==> config.mk <==
export PLATFORM = asap7
export DESIGN_NAME = alu_share_ctrl
export DESIGN_NICKNAME = d
export VERILOG_FILES = /design/src/rtl/alu_pkg.sv /design/src/rtl/alu_share_ctrl_arb2.sv /design/src/rtl/alu_share_ctrl.sv
export SDC_FILE = /design/constraint.sdc
export NUM_CORES = 1
export LEC_CHECK = 0
export BUFFER_PORTS_ARGS = -buffer_cell BUFx2_ASAP7_75t_R
export CAP_MARGIN = 20
export CELL_PAD_IN_SITES_DETAIL_PLACEMENT = 1
export CELL_PAD_IN_SITES_GLOBAL_PLACEMENT = 1
export CORE_ASPECT_RATIO = 1.5
export CORE_MARGIN = 1
export CORE_UTILIZATION = 37
export CORNER = BC
export DETAILED_ROUTE_END_ITERATION = 10
export PLACE_DENSITY_LB_ADDON = 0.1
export SLEW_MARGIN = 40
export SYNTH_ARGS = -nofsm -noshare
export SYNTH_HDL_FRONTEND = slang
export SYNTH_HIERARCHICAL = 1
export SYNTH_MINIMUM_KEEP_SIZE = 0
export SYNTH_SLANG_ARGS = --single-unit
==> constraint.sdc <==
# times in ps, capacitances in fF
create_clock -name clk -period 235 [get_ports clk]
set_input_delay 11.75 -clock clk [delete_from_list [all_inputs] [get_ports clk]]
set_output_delay 11.75 -clock clk [all_outputs]
set_load 1 [all_outputs]
==> src/rtl/alu_pkg.sv <==
// Shared types and constants for the ALU sharing controller.
// Holds the ALU width, the opcode encoding and the controller state encoding.
package alu_pkg;

  localparam int ALU_W = 16;

  typedef enum logic [2:0] {
    SUB  = 3'b000,
    ADD  = 3'b001,
    MUL  = 3'b010,
    DIV3 = 3'b011,
    AND  = 3'b100,
    SHL  = 3'b101,
    SHR  = 3'b110,
    NOP  = 3'b111
  } alu_op_e;

  typedef enum logic [1:0] {
    IDLE,
    EXEC,
    RESP
  } share_state_e;

  // Turn a requester id into its one-hot select.
  function automatic logic [1:0] onehot2(input logic id);
    return id ? 2'b10 : 2'b01;
  endfunction

endpackage

==> src/rtl/alu_share_ctrl_arb2.sv <==
// Two-way grant logic for the ALU sharing controller.
// ALU_SHARE_RR_EN selects round-robin on a tie; otherwise requester 0 wins.
module arb2 (
  input  logic [1:0] req,
  input  logic       last,
  output logic [1:0] gnt
);

`ifdef ALU_SHARE_RR_EN
  // Round-robin: on a tie grant the requester that was not granted last.
  always_comb begin
    // NOTE: every output of a combinational block gets a default first so no latch is inferred.
    gnt = 2'b00;
    if (req == 2'b11) begin
      gnt = last ? 2'b01 : 2'b10;
    end else begin
      gnt = req;
    end
  end
`else
  // The pointer has no meaning under fixed priority.
  logic unused_last;
  assign unused_last = last;

  // Fixed priority: requester 0 always wins a tie.
  always_comb begin
    gnt = {req[1] & ~req[0], req[0]};
  end
`endif

endmodule

==> src/rtl/alu_share_ctrl.sv <==
// Shares one combinational ALU between two requesters.
// Grants one request, registers its operands onto the ALU, captures the result
// one cycle later and returns it over a per-requester valid/ready response.
// Build option: ALU_SHARE_RR_EN enables round-robin arbitration.
module alu_share_ctrl
  import alu_pkg::*;
#(
  parameter int W     = ALU_W,
  parameter int N_REQ = 2
) (
  input  logic                      clk,
  input  logic                      rst_n,
  input  logic [N_REQ-1:0]          req_valid,
  output logic [N_REQ-1:0]          req_ready,
  input  logic [N_REQ-1:0][W-1:0]   req_a,
  input  logic [N_REQ-1:0][W-1:0]   req_b,
  input  logic [N_REQ-1:0][2:0]     req_op,
  output logic [N_REQ-1:0]          rsp_valid,
  input  logic [N_REQ-1:0]          rsp_ready,
  output logic [W-1:0]              rsp_result,
  output logic                      rsp_zero,
  output logic [W-1:0]              alu_a,
  output logic [W-1:0]              alu_b,
  output logic [2:0]                alu_ctrl,
  input  logic [W-1:0]              alu_result,
  input  logic                      alu_zero
);

  share_state_e state_q;
  logic         id_q;
  logic         last_q;
  logic [1:0]   gnt;

`ifndef ALU_SHARE_RR_EN
  // Without round-robin the pointer is a constant that favours requester 0.
  assign last_q = 1'b1;
`endif

  arb2 u_arb (
    .req  (req_valid),
    .last (last_q),
    .gnt  (gnt)
  );

  // Accept is combinational in IDLE and forced low while reset is held.
  assign req_ready = (state_q == IDLE && rst_n) ? gnt : '0;

  // Controller FSM: grant and register operands, capture ALU output, hold response.
  always_ff @(posedge clk or negedge rst_n) begin
    if (!rst_n) begin
      state_q    <= IDLE;
      id_q       <= 1'b0;
      alu_a      <= '0;
      alu_b      <= '0;
      alu_ctrl   <= '0;
      rsp_result <= '0;
      rsp_zero   <= 1'b0;
      rsp_valid  <= '0;
`ifdef ALU_SHARE_RR_EN
      last_q     <= 1'b1;
`endif
    end else begin
      // NOTE: state registers use non-blocking assignment so every update sees pre-edge values.
      case (state_q)
        IDLE: begin
          if (|gnt) begin
            id_q     <= gnt[1];
            alu_a    <= req_a[gnt[1]];
            alu_b    <= req_b[gnt[1]];
            alu_ctrl <= req_op[gnt[1]];
`ifdef ALU_SHARE_RR_EN
            last_q   <= gnt[1];
`endif
            state_q  <= EXEC;
          end
        end
        EXEC: begin
          rsp_result <= alu_result;
          rsp_zero   <= alu_zero;
          rsp_valid  <= onehot2(id_q);
          state_q    <= RESP;
        end
        RESP: begin
          if (rsp_ready[id_q]) begin
            rsp_valid <= '0;
            state_q   <= IDLE;
          end
        end
        default: state_q <= IDLE;
      endcase
    end
  end

endmodule

==> impl_metrics.tcl <==
set metrics [dict create \
    ys_types 19 \
    fmax_mhz 5300 \
    startpoint_type "register" \
    syn-instance-count 333 \
    synth_top_cell_area_share_pct 49.1 \
    finalWorstSetupSlack_ps 46.2 \
    cp-end-kind "register" \
    ff2ff_path_depth 6 \
    cts_root_buffer "BUFx4" \
    worstHoldStart "alu_result[9]" \
    ioPinCount 149 \
    start_util_pct 37.5 \
    drt-pass1-iter-count 3 \
    ctsHoldBuffers 107 \
    leakage_nw 33.7 \
    die_w_um 10.9 \
    rows 49 \
    setup_viol 0 \
    coreArea_sq_um 117 \
    drt.antenna.violating_nets 0 \
    clock_path_buffers 2 \
    syn_avg_cell_area_sq_um 0.132 \
    crit_buf_inv 2 \
    numPortBuffers 148 \
    cts_num_sinks 57 \
    ys_top_cells_by_count "94 x INVx1, 57 x DFFASRHQNx1, 37 x NAND2x1" \
    synth-main-ff-cell "DFFASRHQNx1" \
    tightest_slew_ps 122 \
    multi_input_area_sq_um 16.2 \
    holdPathEnd "rsp_result[9]" \
    grt_pass1_vias 4402 \
    drive_gt1_share_pct 49.1 \
    syn2layout_area_growth_pct 56.4 \
    via_per_inst 5.51 \
    diodes 0 \
    clkLatencyLatePin_ps 45 \
    regToRegSetupSlack_ps 46 \
    synth_warnings 33 \
    vias 4104 \
    reg2reg_from "state_q[0]" \
    min_period_over_period_pct 80.4 \
    ys_ff_latch 57 \
    synthMostInstantiatedCell "INVx1" \
    drt-wirelength-per-cell_um 1.60 \
    drt_iter0_drc 71 \
    cts_tree "built" \
    r2r-end "alu_b[1]" \
    place_ws_ps 58.3 \
    crit_family "flip-flops" \
    cp_cell_sequence "AND2x4 -> OAI21x1 -> INVx4 -> OA211x2 -> BUFx2 -> AOI21x1" \
    netlist_top_cells_area "DFFASRHQNx1 49%, AOI21x1 9.5%, INVx1 9.3%, OA211x2 9.3%, NAND2x1 7.4%" \
    power-per-cell-area_nw_per_um2 29800 \
    relSlewSlack_pct 61.8 \
    async_flop_share_pct 100 \
    slew_violations 0 \
    crit_type "reg2reg" \
    clk_pin_slew_ps 15 \
    hold_viol 0 \
    max_cap_viol_count 0 \
    dpl.hpwl_um 841 \
    syn_area_sq_um 44.0 \
    cp.arrival_ps 219 \
    numCtsBuffers 9 \
    rsz0062_at_grt "no" \
    fin_tns_setup_ps 0 \
    overflow 0 \
    grt_usage_pct 9.28 \
    grt_max_degree 58 \
    crit_path_max_incr_delay_ps 55 \
    synth-seq-area-share_pct 49.1 \
    htree_levels 3 \
    cts_repair_resize_count 0 \
    critPathRequiredTime_ps 266 \
    vdd_ir_drop_max_mv 6.53 \
    hold_depth 4 \
    fin_skew_ps 2.39 \
    status "finished clean" \
    fp.dieH_um 15.4 \
    min_period_ps 189 \
    wl_um 1200 \
    gp_congestion 0.530 \
    drc_errors 0 \
    worst-path-max-fanout 36 \
    grt_pass1_wl_um 1990 \
    dieArea_sq_um 167 \
    postCtsSetupRepairBufs 0 \
    synth_top_cell_by_area "DFFASRHQNx1" \
    cpMaxStageDelayCell "DFFASRHQNx1" \
    nets 735 \
    final-seq-area_sq_um 21.6 \
    min_path_type "in2reg" \
    fillers 1014 \
]
## cells by family after synthesis
family | Yosys count | share of synthesized area (%)
other | 1 | 0.0994
and+or+nand+nor | 65 | 13.3
buffers and inverters | 116 | 13.9
DFF | 57 | 49.1
AOI/OAI and AO/OA | 94 | 23.5
## metrics by stage
stage                     instances  power, mW  hold WS [ps]  instance area, sq um  util (%)
after floorplan                 389       1.34         -5.15                  46.4         -
after global placement          622       1.61          34.4                  58.9      50.3
after detailed placement        622       1.63          34.7                  58.9      50.3
after CTS                       745       2.06         0.416                  68.8      58.7
after global routing            745       2.14         0.782                  68.8      58.7
final                           745       2.05          2.43                  68.8      58.7
## flip-flops by register name, indices dropped and copies added, names as in the netlist
signal	flops
id_q	1
rsp_zero	1
alu_ctrl	3
alu_a	16
alu_b	16
rsp_result	16
state_q	2
rsp_valid	2
## how the worst max path moves through the flow
stage	start	endpoint	slack, ps	depth (start not counted)
floorplan	state_q[1]	alu_a[0]	57	6
global placement	state_q[0]	alu_a[14]	62	4
detailed placement	state_q[0]	alu_b[15]	58	4
CTS	state_q[0]	alu_b[13]	48	6
global route	state_q[0]	alu_a[10]	38	6
finish	state_q[0]	alu_b[1]	46	6
## per-layer routing
layer / wire, um / global-route usage (%) / vias to the layer above
M3: 621 / 20.6 / 266
M4: 117 / 4.12 / 88
M7: 0 / 0 / -
M6: 0 / 0 / 0
M2: 373 / 16.2 / 2146
M1: - / - / 1604
M5: 82 / 4.24 / 0
## cell usage in the layout (no fill, tap or decap)
master       instances
OAI21x1              2
AND4x1               2
AND2x4               2
BUFx2              256
INVx5                1
BUFx12               4
AND2x2               1
BUFx6f               1
INVx3                1
OR3x1                2
DFFASRHQNx1         57
INVx4                1
TIEHIx1             57
INVx2                1
INVx1               94
AND3x1              19
BUFx4                9
OR4x1                2
AOI21x1             36
NAND2x1             37
BUFx3                6
AO21x1              21
OA211x2             35
## worst min-delay path, stage by stage
cell and delay [ps]:
BUFx2 11, BUFx2 12, AND3x1 11, AO21x1 13
## final cells by class
class	count	area share, %
flip-flops and latches	57	31.4
repair buffers	262	28.0
inverters	96	6.19
tie cells	57	3.62
well taps	98	4.15
clock buffers	14	2.80
multi-input cells	159	23.6
clock inverters	2	0.254
## power breakdown
group | internal, mW | switching (mW) | total (mW) | leakage [nW]
sequential | 0.643 | 0.124 | 0.767 | 6.79
combinational | 0.484 | 0.445 | 0.928 | 25.2
clock | 0.216 | 0.138 | 0.354 | 1.77
Power figures use the tool's default switching activity.
